<file path="src/rtl/spi_led_blinker_pkg.sv">
// Shared encodings for the SPI-programmed LED blinker: frame opcodes, channel modes
// and the frame-assembly FSM state type.
package spi_led_blinker_pkg;

  localparam logic [1:0] OP_SET_HALF = 2'b00;
  localparam logic [1:0] OP_SET_MODE = 2'b01;
  localparam logic [1:0] OP_RESTART  = 2'b10;
  localparam logic [1:0] OP_RSVD     = 2'b11;

  localparam logic [1:0] MODE_OFF   = 2'd0;
  localparam logic [1:0] MODE_ON    = 2'd1;
  localparam logic [1:0] MODE_BLINK = 2'd2;

  typedef enum logic [1:0] {
    ST_IDLE,
    ST_DATA,
    ST_COMMIT
  } state_e;

endpackage

</file>
<file path="src/rtl/blink_channel.sv">
// One LED channel: half-period toggle counter with OFF/ON/BLINK output selection and a
// synchronous restart that returns the channel to counter 0, led 0.
module blink_channel
  import spi_led_blinker_pkg::*;
#(
  parameter int unsigned CNT_W = 32
) (
  input  logic             clk,
  input  logic             rst_n,
  input  logic [CNT_W-1:0] half,
  input  logic [1:0]       mode,
  input  logic             restart,
  output logic             led,
  output logic             led_en
);

  localparam logic [CNT_W-1:0] ONE = CNT_W'(1);

  logic [CNT_W-1:0] cnt_q, cnt_d;
  logic             led_q, led_d;

  always_comb begin
    cnt_d = '0;
    led_d = 1'b0;
    if (!restart && mode == MODE_BLINK) begin
      if (half == '0) begin
        led_d = led_q;  // zero half-period freezes the current level
      end else if (cnt_q == half - ONE) begin
        led_d = ~led_q;
      end else begin
        cnt_d = cnt_q + ONE;
        led_d = led_q;
      end
    end
  end

  always_ff @(posedge clk or negedge rst_n) begin
    if (!rst_n) begin
      cnt_q <= '0;
      led_q <= 1'b0;
    end else begin
      cnt_q <= cnt_d;
      led_q <= led_d;
    end
  end

  assign led    = (mode == MODE_ON) | ((mode == MODE_BLINK) & led_q);
  assign led_en = (mode != MODE_OFF);

endmodule

</file>
<file path="src/rtl/spi_led_blinker.sv">
// Multi-channel LED blinker programmed by framed commands arriving as SPI-slave bytes:
// header [7:6] opcode / [5:0] channel, then CNT_W/8 data bytes MSB first.
module spi_led_blinker
  import spi_led_blinker_pkg::*;
#(
  parameter int unsigned CH_NUM   = 4,
  parameter int unsigned CNT_W    = 32,
  parameter int unsigned DEF_HALF = 25_000_000,
  parameter int unsigned TIMEOUT  = 1_000_000
) (
  input  logic              clk,
  input  logic              rst_n,
  input  logic              spi_rx_done,
  input  logic [7:0]        spi_rx_data,
  output logic [CH_NUM-1:0] led,
  output logic [CH_NUM-1:0] led_en,
  output logic              clk_en,
  output logic              cmd_err
);

  localparam int unsigned      NB        = CNT_W / 8;
  localparam int unsigned      BCW       = $clog2(NB + 1);
  localparam int unsigned      TOW       = $clog2(TIMEOUT + 1);
  localparam logic [BCW-1:0]   LAST_BYTE = BCW'(NB - 1);
  localparam logic [TOW-1:0]   TO_LIMIT  = TOW'(TIMEOUT);
  localparam logic [CNT_W-1:0] HALF_RST  = CNT_W'(DEF_HALF);

  state_e             state_q, state_d;
  logic [7:0]         hdr_q, hdr_d;
  logic [CNT_W-1:0]   data_q, data_d;
  logic [BCW-1:0]     bcnt_q, bcnt_d;
  logic [TOW-1:0]     idle_q, idle_d;
  logic [CNT_W-1:0]   half_q [CH_NUM];
  logic [CNT_W-1:0]   half_d [CH_NUM];
  logic [1:0]         mode_q [CH_NUM];
  logic [1:0]         mode_d [CH_NUM];
  logic [CH_NUM-1:0]  restart;

  logic [1:0] op;
  logic [5:0] ch;
  logic       ch_ok;
  logic       frame_err;

  assign op        = hdr_q[7:6];
  assign ch        = hdr_q[5:0];
  assign ch_ok     = 32'(ch) < CH_NUM;
  assign frame_err = (op == OP_RSVD) || (op != OP_RESTART && !ch_ok) ||
                     (op == OP_SET_MODE && data_q[1:0] == 2'b11);
  assign clk_en    = 1'b1;

  always_comb begin
    state_d = state_q;
    hdr_d   = hdr_q;
    data_d  = data_q;
    bcnt_d  = bcnt_q;
    idle_d  = idle_q;
    half_d  = half_q;
    mode_d  = mode_q;
    restart = '0;
    cmd_err = 1'b0;
    unique case (state_q)
      ST_IDLE: begin
        if (spi_rx_done) begin
          hdr_d   = spi_rx_data;
          bcnt_d  = '0;
          idle_d  = '0;
          state_d = ST_DATA;
        end
      end
      ST_DATA: begin
        if (spi_rx_done) begin
          data_d = (data_q << 8) | CNT_W'(spi_rx_data);
          bcnt_d = bcnt_q + BCW'(1);
          idle_d = '0;
          if (bcnt_q == LAST_BYTE) begin
            state_d = ST_COMMIT;
          end
        end else if (idle_q == TO_LIMIT) begin
          state_d = ST_IDLE;
        end else begin
          idle_d = idle_q + TOW'(1);
        end
      end
      ST_COMMIT: begin
        if (frame_err) begin
          cmd_err = 1'b1;
        end else begin
          for (int i = 0; i < CH_NUM; i++) begin
            if (op == OP_RESTART) begin
              restart[i] = 1'b1;
            end else if (ch == 6'(i)) begin
              restart[i] = 1'b1;
              if (op == OP_SET_HALF) begin
                half_d[i] = data_q;
              end else begin
                mode_d[i] = data_q[1:0];
              end
            end
          end
        end
        // A byte landing in the commit cycle is the next frame's header.
        if (spi_rx_done) begin
          hdr_d   = spi_rx_data;
          bcnt_d  = '0;
          idle_d  = '0;
          state_d = ST_DATA;
        end else begin
          state_d = ST_IDLE;
        end
      end
      default: state_d = ST_IDLE;
    endcase
  end

  always_ff @(posedge clk or negedge rst_n) begin
    if (!rst_n) begin
      state_q <= ST_IDLE;
      hdr_q   <= '0;
      data_q  <= '0;
      bcnt_q  <= '0;
      idle_q  <= '0;
      for (int i = 0; i < CH_NUM; i++) begin
        half_q[i] <= HALF_RST;
        mode_q[i] <= MODE_BLINK;
      end
    end else begin
      state_q <= state_d;
      hdr_q   <= hdr_d;
      data_q  <= data_d;
      bcnt_q  <= bcnt_d;
      idle_q  <= idle_d;
      half_q  <= half_d;
      mode_q  <= mode_d;
    end
  end

  for (genvar g = 0; g < CH_NUM; g++) begin : g_ch
    blink_channel #(
      .CNT_W(CNT_W)
    ) u_ch (
      .clk    (clk),
      .rst_n  (rst_n),
      .half   (half_q[g]),
      .mode   (mode_q[g]),
      .restart(restart[g]),
      .led    (led[g]),
      .led_en (led_en[g])
    );
  end

endmodule

</file>
<file path="config.mk">
export PLATFORM = asap7
export DESIGN_NAME = spi_led_blinker
export DESIGN_NICKNAME = d
export VERILOG_FILES = /design/src/rtl/spi_led_blinker_pkg.sv /design/src/rtl/blink_channel.sv /design/src/rtl/spi_led_blinker.sv
export SDC_FILE = /design/constraint.sdc
export NUM_CORES = 1
export LEC_CHECK = 0
export BUFFER_PORTS_ARGS = -buffer_cell BUFx2_ASAP7_75t_R
export CORE_MARGIN = 1.5
export CORE_UTILIZATION = 45
export CORNER = TC
export CTS_BUF_LIST = BUFx8_ASAP7_75t_R
export DETAILED_ROUTE_END_ITERATION = 8
export PLACE_DENSITY = 0.7
export REMOVE_ABC_BUFFERS = 1
export SKIP_LAST_GASP = 1
export SLEW_MARGIN = 20
export SYNTH_ARGS = -nofsm -noshare
export SYNTH_HDL_FRONTEND = slang
export SYNTH_HIERARCHICAL = 1
export SYNTH_MINIMUM_KEEP_SIZE = 0
export SYNTH_SLANG_ARGS = --single-unit
export TNS_END_PERCENT = 50
</file>
<file path="constraint.sdc">
# times in ps, capacitances in fF
create_clock -name clk -period 537 [get_ports clk]
set_input_delay 53.7 -clock clk [delete_from_list [all_inputs] [get_ports clk]]
set_output_delay 53.7 -clock clk [all_outputs]
set_load 10 [all_outputs]
</file>
# Word level (Yosys, flattened, before mapping)
# Index checks and enable logic that the tools add are counted.
[totals]
ff_bits = 333
out_inout_bits = 10
wordCells = 178
inputBits = 11
[classes]
order_cmp = 1
n_addsub = 10
n_eq_ne = 38
mux = 49
bitwise_logic = 16
reduce_logical = 43
[op_table]
columns = ["cell", "n"]
rows = [
  ["32-bit 2-to-1 mux", 12],
  ["32-bit by 1-bit adder with 32-bit output, second input constant", 4],
  ["32-bit equality test", 4],
  ["32-bit logical NOT", 4],
  ["32-bit by 1-bit subtractor with 32-bit output, second input constant", 4],
  ["20-bit 2-to-1 mux", 3],
  ["20-bit case mux with 2 select lines", 1],
  ["5-bit AND reduction", 8],
  ["32-bit by 8-bit OR with 32-bit output", 1],
  ["1-bit 2-to-1 mux", 23],
  ["2-bit != test, second input constant", 11],
  ["20-bit by 1-bit adder with 20-bit output, second input constant", 1],
  ["20-bit equality test, second input constant", 1],
  ["2-bit equality test, second input constant", 8],
  ["2-bit by 1-bit equality test with 1-bit output, second input constant", 6],
  ["6-bit by 2-bit equality test with 1-bit output, second input constant", 2],
  ["2-bit AND reduction", 6],
  ["2-bit nonzero test", 5],
  ["3-bit != test, second input constant", 3],
  ["3-bit AND reduction", 3],
  ["2-bit 2-to-1 mux", 4],
  ["4-bit 2-to-1 mux", 2],
  ["1-bit inverter", 7],
  ["6-bit by 1-bit equality test with 1-bit output, second input constant", 1],
  ["15 further kinds", 33],
]

# Logic depth before layout (Yosys ltp)
# Gate-level depths: netlist of run 1.
[depth]
word_depth = 11
ltp_mapped = 12
mapped_depth_nobuf = 9

# Hierarchy
# Netlist of run 1, hierarchy kept.
[by_module_without_submodules]
columns = ["module", "instances", "seq_area_each_um2", "cells_per_inst", "area_per_inst_um2"]
rows = [
  ["blink_channel", 4, 12.510, 300, 40.766],
  ["spi_led_blinker", 1, 76.195, 887, 135.186],
]

# Least setup slack after synthesis of run 1
# No wires, ideal clock.
[synth_timing]
kind = "reg2reg"
startpoint = "reg g_ch[0].u_ch.cnt_q[0]"
endpoint = "reg g_ch[0].u_ch.cnt_q[31]"
period_less_slack_ps = 503.8
path_buffers = 1
stages_incl_launch_ff = 10
setup_ps = 18.5
slack_ps = 33.2
required_time_ps = 518.5
t_arrival_ps = 485.3
cell_sequence = "DFFASRHQNx1 -> BUFx4f -> OR5x1 -> OR4x1 -> OR4x1 -> OR5x1 -> OR5x1 -> OR4x1 -> XOR2x2 -> AND2x4"
[synth_between]
elab_chain_cells = 4
word_cells_on_any_way = 5
classes_between = "add/sub: 1; eq/ne: 1; mux: 3"
[synth_lines]
columns = ["element", "line", "text"]
rows = [
  ["start, declared", "blink_channel.sv:19", "logic [CNT_W-1:0] cnt_q, cnt_d;"],
  ["start signal, assigned", "blink_channel.sv:42", "cnt_q <= cnt_d;"],
  ["32-bit by 1-bit adder with 32-bit output / 32-bit equality test (equally long branches)", "blink_channel.sv:31, blink_channel.sv:28", ""],
  ["32-bit 2-to-1 mux *", "blink_channel.sv:28", "end else if (cnt_q == half - ONE) begin"],
  ["32-bit 2-to-1 mux *", "blink_channel.sv:26", "if (half == '0) begin"],
  ["32-bit 2-to-1 mux *", "blink_channel.sv:25", "if (!restart && mode == MODE_BLINK) begin"],
  ["named net g_ch[0].u_ch.cnt_d[31]", "blink_channel.sv:19", ""],
]
# Mark *: on every way through the listed nets, which the timed path passes. The rest lies on a longest branch.
# A chain may end at the register's enable or synchronous reset.

# Worst setup path in the final report of run 1
[layout_timing]
startpoint = "reg half_q[97] (netlist bit)"
endpoint = "reg g_ch[0].u_ch.cnt_q[2]"
[layout_between]
elab_chain_cells = 5
word_cells_on_any_way = 6
classes_between = "add/sub: 1; eq/ne: 1; mux: 3; reduce/logical: 1"
[layout_lines]
columns = ["element", "line", "text"]
rows = [
  ["start, declared", "spi_led_blinker.sv:33", "logic [CNT_W-1:0] half_q [CH_NUM];"],
  ["start signal, assigned", "spi_led_blinker.sv:132", "half_q <= half_d;"],
  ["32-bit by 1-bit subtractor with 32-bit output", "blink_channel.sv:28", ""],
  ["32-bit equality test", "blink_channel.sv:28", ""],
  ["32-bit 2-to-1 mux", "blink_channel.sv:28", ""],
  ["32-bit 2-to-1 mux *", "blink_channel.sv:26", ""],
  ["32-bit 2-to-1 mux *", "blink_channel.sv:25", ""],
  ["named net g_ch[0].u_ch.cnt_d[2]", "blink_channel.sv:19", ""],
]
# Marks and branches as above.

==> results.py, run 1 <==
metrics = {
    "cts": {
        "worstSkewPairLatency_ps": 86,
        "clock_path_buffers": 3,
        "cts_htree_levels": 2,
        "cts_tree": "built",
        "cts-root-buf": "BUFx8",
        "cts_buffers": 43,
        "path_clk_slew_ps": 15,
        "post-cts-setup-buffers": 0,
        "cts_num_sinks": 333,
        "hold_buffers": 12,
        "post_cts_resize_count": 0,
    },
    "power_and_ir_drop": {
        "power.total_mw": 1.61,
        "pwr-share-comb": 0.211,
        "pwr-share-seq": 0.404,
        "switching_pwr_mw": 0.592,
        "switching_share": 0.368,
        "p_clk_frac": 0.386,
        "cellLeakagePower_nw": 285,
        "p_int_mw": 1.02,
        "power_per_cell_area_nw_per_um2": 4890,
        "power.ir.vdd_worst_mv": 2.00,
    },
    "detailed_routing": {
        "remaining_drc_errors": 0,
        "routed_wire_length_per_instance_um": 2.22,
        "drt_iter0_drc": 583,
        "vias_per_cell": 7.61,
        "m4_length_um": 551,
        "route.vias.total": 20600,
        "route.layer.m2.wl_mm": 2.21,
        "drt.antenna.violating_nets": 0,
        "wl_mm": 6.02,
        "first_pass_iters": 4,
        "wl_m3_mm": 3.16,
    },
    "synthesis": {
        "yosys.area.top_type_share": 0.423,
        "synthTopCellsByArea": "DFFASRHQNx1, AND3x1, AOI21x1, XNOR2x2, XOR2x2",
        "synthesis.area_um2": 298,
        "yosys.cell_types.count": 37,
        "dominantRegCellSynth": "DFFASRHQNx1",
        "post-synth-top-count-cell": "DFFASRHQNx1",
        "netlist.top_cell.by_area": "DFFASRHQNx1",
        "synthCells": 2087,
        "synthesis.yosys.warnings": 36,
        "yosys_register_bits": 333,
        "seq_area_frac_synth": 0.423,
        "synth_top_cells_by_count": "DFFASRHQNx1, AND3x1, INVx1, AOI21x1, OR3x1",
        "post_synthesis_average_cell_area_um2": 0.143,
        "asyncSetResetFlopFracSynth": 1.00,
    },
    "worst_setup_path": {
        "worstPathRequired_ps": 604,
        "criticalPathCategory": "reg -> reg",
        "critical_path_peak_fanout": 32,
        "worst_setup_end_kind": "register",
        "crit_arrival_ps": 581,
        "timing.critical_path.from_type": "register",
    },
    "timing": {
        "finalHoldViolations": 0,
        "clock_skew_ps": 6.61,
        "tightest_slew_ps": 196,
        "finalSetupViolCount": 0,
        "timing.final.crit_share": 0.956,
        "achievable-frequency_mhz": 1950,
        "rsz0062_at_grt": "no",
        "timing.final.max_slew_violations": 0,
        "min_period_ps": 513,
        "final.setup.tns_ps": 0,
        "slew_headroom": 0.388,
    },
    "placement": {
        "placed_cell_area_um2": 317,
        "place_congestion": 0.590,
        "portBuffers": 19,
        "detailedPlacementHpwl_mm": 4.29,
    },
    "global_route": {
        "vias_in_the_first_global_route": 18500,
        "first_pass_grt_wire_length_mm": 9.50,
        "grtUsageTotal": 0.0855,
        "gr-total-overflow": 0,
        "largest_net_degree_at_the_start_of_global_routing": 105,
    },
    "layout": {
        "final_net_count": 2448,
        "n_fill_cell": 3186,
        "postLayoutCellArea_um2": 329,
        "layout-area-overhead-vs-synth_pct": 10.3,
        "diodes": 0,
        "drive_above_1_share": 0.223,
    },
    "die": {
        "start_util": 0.457,
        "core_um2": 652,
        "dieArea_um2": 826,
        "placementRows": 94,
        "die-width_um": 28.7,
        "fp.dieH_um": 28.7,
        "pin_count": 21,
    },
    "flow_run": {
        "maxCapViolations": 0,
    },
    "min_path": {
        "hp-class": "in -> reg",
    },
    "run_status": {
        "run_status": "finished, final reports clean",
    },
}
area by class of cell:
class                   count  area (µm²)  share of cell area
multi-input cells        1427         154               0.469
flip-flops and latches    333         126               0.384
clock buffers              52        9.10              0.0276
well taps                 236        6.88              0.0209
clock inverters            25        1.71             0.00518
inverters                 223        9.75              0.0296
repair buffers             75        6.49              0.0197
tie cells                 334        14.6              0.0444
per-stage QoR:
| stage | setup WS [ps] | std cells | hold slack (ps) | utilization |
|---|---|---|---|---|
| finish | 23.6 | 2705 | 6.28 | 0.504 |
| global route | 11.4 | 2705 | 0.689 | 0.504 |
| CTS | 30.5 | 2704 | 1.65 | 0.504 |
| detailed placement | 32.3 | 2615 | 57.9 | 0.486 |
| global placement | 41.1 | 2615 | 57.5 | 0.486 |
| floorplan | -32.5 | 2317 | 27.0 | - |
final timing paths:
path                                     start                endpoint  slack [ps]  depth (start not counted)
min in group asynchronous                rst_n  g_ch[2].u_ch/cnt_q[27]           8                          3
worst max register to register      half_q[97]   g_ch[0].u_ch/cnt_q[2]          24                         10
worst min register to register      half_q[35]              half_q[35]          57                          1
worst max-delay path                half_q[97]   g_ch[0].u_ch/cnt_q[2]          24                         10
worst min-delay path            spi_rx_data[7]               data_q[7]           6                          3
max in group asynchronous                rst_n              half_q[20]         359                          4
kinds of logic after synthesis:
logic type,Yosys count,share of synthesized area
AO/OA/AOI/OAI,354,0.136
AND/OR/NAND/NOR,869,0.272
buffers and inverters,322,0.0587
other,5,0.000733
XOR/XNOR,200,0.108
flip-flops,333,0.423
adder cells (fa/ha/maj),4,0.00176
layer usage:
layer  vias to the layer above  track usage  part of all wire
M7                           -            0                 0
M6                           0            0                 0
M5                           2       0.0135             0.017
M4                         101       0.0173             0.092
M3                        1174        0.184              0.52
M2                       11700        0.201              0.37
M1                        7595            -                 -
worst max-delay path, stage by stage, from the launching register on:
cell	delay (ps)
DFFASRHQNx1	55
INVx1	25
OR5x1	82
OR4x1	84
OR3x1	43
OA211x2	38
AND4x1	18
OA211x2	40
AOI21x1	14
BUFx3	41
AND3x1	37
registers in the layout, indices dropped and copies added, names as in the netlist:
| signal | flops |
|---|---|
| g_ch.u_ch/cnt_q | 128 |
| hdr_q | 8 |
| data_q | 32 |
| mode_q | 8 |
| state_q | 2 |
| half_q | 128 |
| bcnt_q | 3 |
| g_ch.u_ch/led_q | 4 |
| idle_q | 20 |
power by group through the flow:
stage               logic [mW]  registers [mW]  clock network (mW)
finish                   0.339           0.650               0.620
global route             0.355           0.651               0.655
CTS                      0.336           0.646               0.628
detailed placement       0.333           0.657                   0
global placement         0.329           0.656                   0
floorplan                0.284           0.608                   0
cell usage in the layout (no fill, tap or decap), drive strengths merged, types with 43 or more instances in the layout:
cell type / Yosys / layout
AND2: 103 / 103
OR4: 106 / 106
TIEHI: 5 / 334
DFFASRHQN: 333 / 333
NOR2: 56 / 56
AOI21: 153 / 153
AND3: 256 / 256
OA21: 43 / 43
BUF: 99 / 127
OR3: 127 / 127
OAI21: 74 / 74
NAND2: 81 / 81
XOR2: 95 / 95
INV: 223 / 247
XNOR2: 105 / 105
Power figures use the tool's default switching activity.
==> run 2: changes to the inputs <==
--- a/config.mk
+++ b/config.mk
@@ -5,7 +5,7 @@
 export SDC_FILE = /design/constraint.sdc
 export NUM_CORES = 1
 export LEC_CHECK = 0
-export BUFFER_PORTS_ARGS = -buffer_cell BUFx2_ASAP7_75t_R
+export BUFFER_PORTS_ARGS = -buffer_cell BUFx3_ASAP7_75t_R
 export CORE_MARGIN = 1.5
 export CORE_UTILIZATION = 45
 export CORNER = TC
==> run 2 against run 1 <==
Final area rose by 0.67%. Sequential share of layout area fell by 0.26 points. Power increased by 1.1%. Critical endpoint is now g_ch[3].u_ch/cnt_q[31]. Die area unchanged. Maximum frequency rose by 0.63%.
==> results.py, run 2 (synthesis results as in run 1) <==
metrics = {
    "timing": {
        "slew_headroom": 0.382,
        "achievable-frequency_mhz": 1960,
        "min_period_ps": 510,
        "rsz0062_at_grt": "no",
        "timing.final.crit_share": 0.950,
        "finalHoldViolations": 0,
        "finalSetupViolCount": 0,
        "timing.final.max_slew_violations": 0,
        "final_critical_path_setup_slack_ps": 26.8,
        "tightest_slew_ps": 198,
        "clock_skew_ps": 6.85,
        "final.setup.tns_ps": 0,
        "fin_worst_hold_slack_ps": 16.3,
    },
    "layout": {
        "final_net_count": 2460,
        "layout-area-overhead-vs-synth_pct": 11.1,
        "multi_input_comb_area_um2": 154,
        "biggestRegsByFlops": "g_ch.u_ch/cnt_q: 128 flops, half_q: 128 flops, data_q: 32 flops",
        "finish.cell_count_without_fillers": 2719,
        "layout.cells.most_common_list": "TIEHIx1, DFFASRHQNx1, AND3x1",
        "layout.core_utilization": 0.508,
        "final_common_cell": "TIEHIx1",
        "drive_above_1_share": 0.229,
        "n_fill_cell": 3226,
        "register_area_um2": 126,
        "postLayoutCellArea_um2": 331,
        "diodes": 0,
    },
    "detailed_routing": {
        "route.top_layer_used": "M5",
        "vias_per_cell": 7.53,
        "drt_iter0_drc": 474,
        "drt.antenna.violating_nets": 0,
        "first_pass_iters": 4,
        "routed_wire_length_per_instance_um": 2.21,
        "wl_mm": 6.02,
        "m4_length_um": 504,
        "route.vias.total": 20500,
        "remaining_drc_errors": 0,
        "wl_m3_mm": 3.14,
        "route.layer.m2.wl_mm": 2.27,
    },
    "die": {
        "die-width_um": 28.7,
        "core_um2": 652,
        "placementRows": 94,
        "dieArea_um2": 826,
        "fp.dieH_um": 28.7,
        "pin_count": 21,
        "start_util": 0.457,
    },
    "power_and_ir_drop": {
        "p_int_mw": 1.04,
        "power_per_cell_area_nw_per_um2": 4910,
        "switching_share": 0.363,
        "switching_pwr_mw": 0.590,
        "cellLeakagePower_nw": 289,
        "power.ir.vdd_worst_mv": 2.14,
        "pwr-share-seq": 0.400,
        "pwr-share-comb": 0.211,
        "power.total_mw": 1.63,
        "p_clk_frac": 0.389,
    },
    "global_route": {
        "largest_net_degree_at_the_start_of_global_routing": 91,
        "first_pass_grt_wire_length_mm": 9.58,
        "vias_in_the_first_global_route": 18700,
        "gr-total-overflow": 0,
        "grtUsageTotal": 0.0862,
    },
    "worst_setup_path": {
        "regToRegSetupSlack_ps": 27,
        "timing.critical_path.from_type": "register",
        "reg_to_reg_endpoint": "g_ch[3].u_ch/cnt_q[31]",
        "crit_arrival_ps": 577,
        "worst_setup_end_kind": "register",
        "worstPathRequired_ps": 604,
        "critical_path_peak_fanout": 7,
        "worstReg2RegStart": "g_ch[3].u_ch/cnt_q[4]",
        "criticalPathCategory": "reg -> reg",
        "timing.reg2reg.worst_path_depth": 8,
    },
    "cts": {
        "cts-root-buf": "BUFx8",
        "worstSkewPairLatency_ps": 88,
        "cts_tree": "built",
        "path_clk_slew_ps": 16,
        "cts_htree_levels": 2,
        "cts_num_sinks": 333,
        "post_cts_resize_count": 0,
        "post-cts-setup-buffers": 0,
        "cts_buffers": 42,
        "clock_path_buffers": 3,
        "hold_buffers": 19,
    },
    "flow_run": {
        "maxCapViolations": 0,
    },
    "placement": {
        "placed_cell_area_um2": 318,
        "detailedPlacementHpwl_mm": 4.25,
        "place_congestion": 0.586,
        "dpl.cell_count": 2615,
        "dpl_ws_ps": 36.9,
        "portBuffers": 19,
    },
    "run_status": {
        "run_status": "finished, final reports clean",
    },
    "min_path": {
        "min_delay_worst_endpoint": "hdr_q[1]",
        "timing.hold.worst_path_depth": 4,
        "hp-class": "in -> reg",
        "hold_path_startpoint": "spi_rx_data[1]",
    },
}
==> run 2: how the worst max path moves through the flow <==
stage,startpoint,endpoint,slack [ps],cells past startpoint
CTS,g_ch[3].u_ch/cnt_q[4],g_ch[3].u_ch/cnt_q[31],29,8
global placement,g_ch[3].u_ch/cnt_q[4],g_ch[3].u_ch/cnt_q[31],41,8
global route,g_ch[3].u_ch/cnt_q[4],g_ch[3].u_ch/cnt_q[31],14,8
detailed placement,g_ch[3].u_ch/cnt_q[4],g_ch[3].u_ch/cnt_q[31],37,8
finish,g_ch[3].u_ch/cnt_q[4],g_ch[3].u_ch/cnt_q[31],27,8
floorplan,state_q[0],half_q[64],-33,4
==> run 2: cell type report <==
type | count | area share
Clock inverter | 23 | 0.00400
Inverter | 223 | 0.0294
Tie cell | 334 | 0.0441
Clock buffer | 55 | 0.0290
Tap cell | 236 | 0.0208
Multi-Input combinational cell | 1427 | 0.466
Timing Repair Buffer | 88 | 0.0258
Sequential cell | 333 | 0.381
==> run 2: power groups by stage <==
stage	Combinational, mW	Sequential, mW	Clock [mW]
after global routing	0.360	0.652	0.667
after floorplan	0.284	0.608	0
after detailed placement	0.334	0.658	0
after global placement	0.328	0.657	0
after CTS	0.338	0.647	0.639
final	0.343	0.651	0.632
==> run 2: critical path: stages, from the launching register on <==
cell and delay (ps):
DFFASRHQNx1 81, OR5x1 65, OR4x1 60, OR4x1 57, OR5x1 56, OR5x1 64
OR4x1 48, XOR2x2 37, AND2x4 18
==> run 2: layer usage <==
metal	vias up	track usage
M1	7621	-
M2	11700	0.204
M3	1029	0.183
M4	107	0.0189
M5	0	0.0133
M6	0	0
M7	-	0
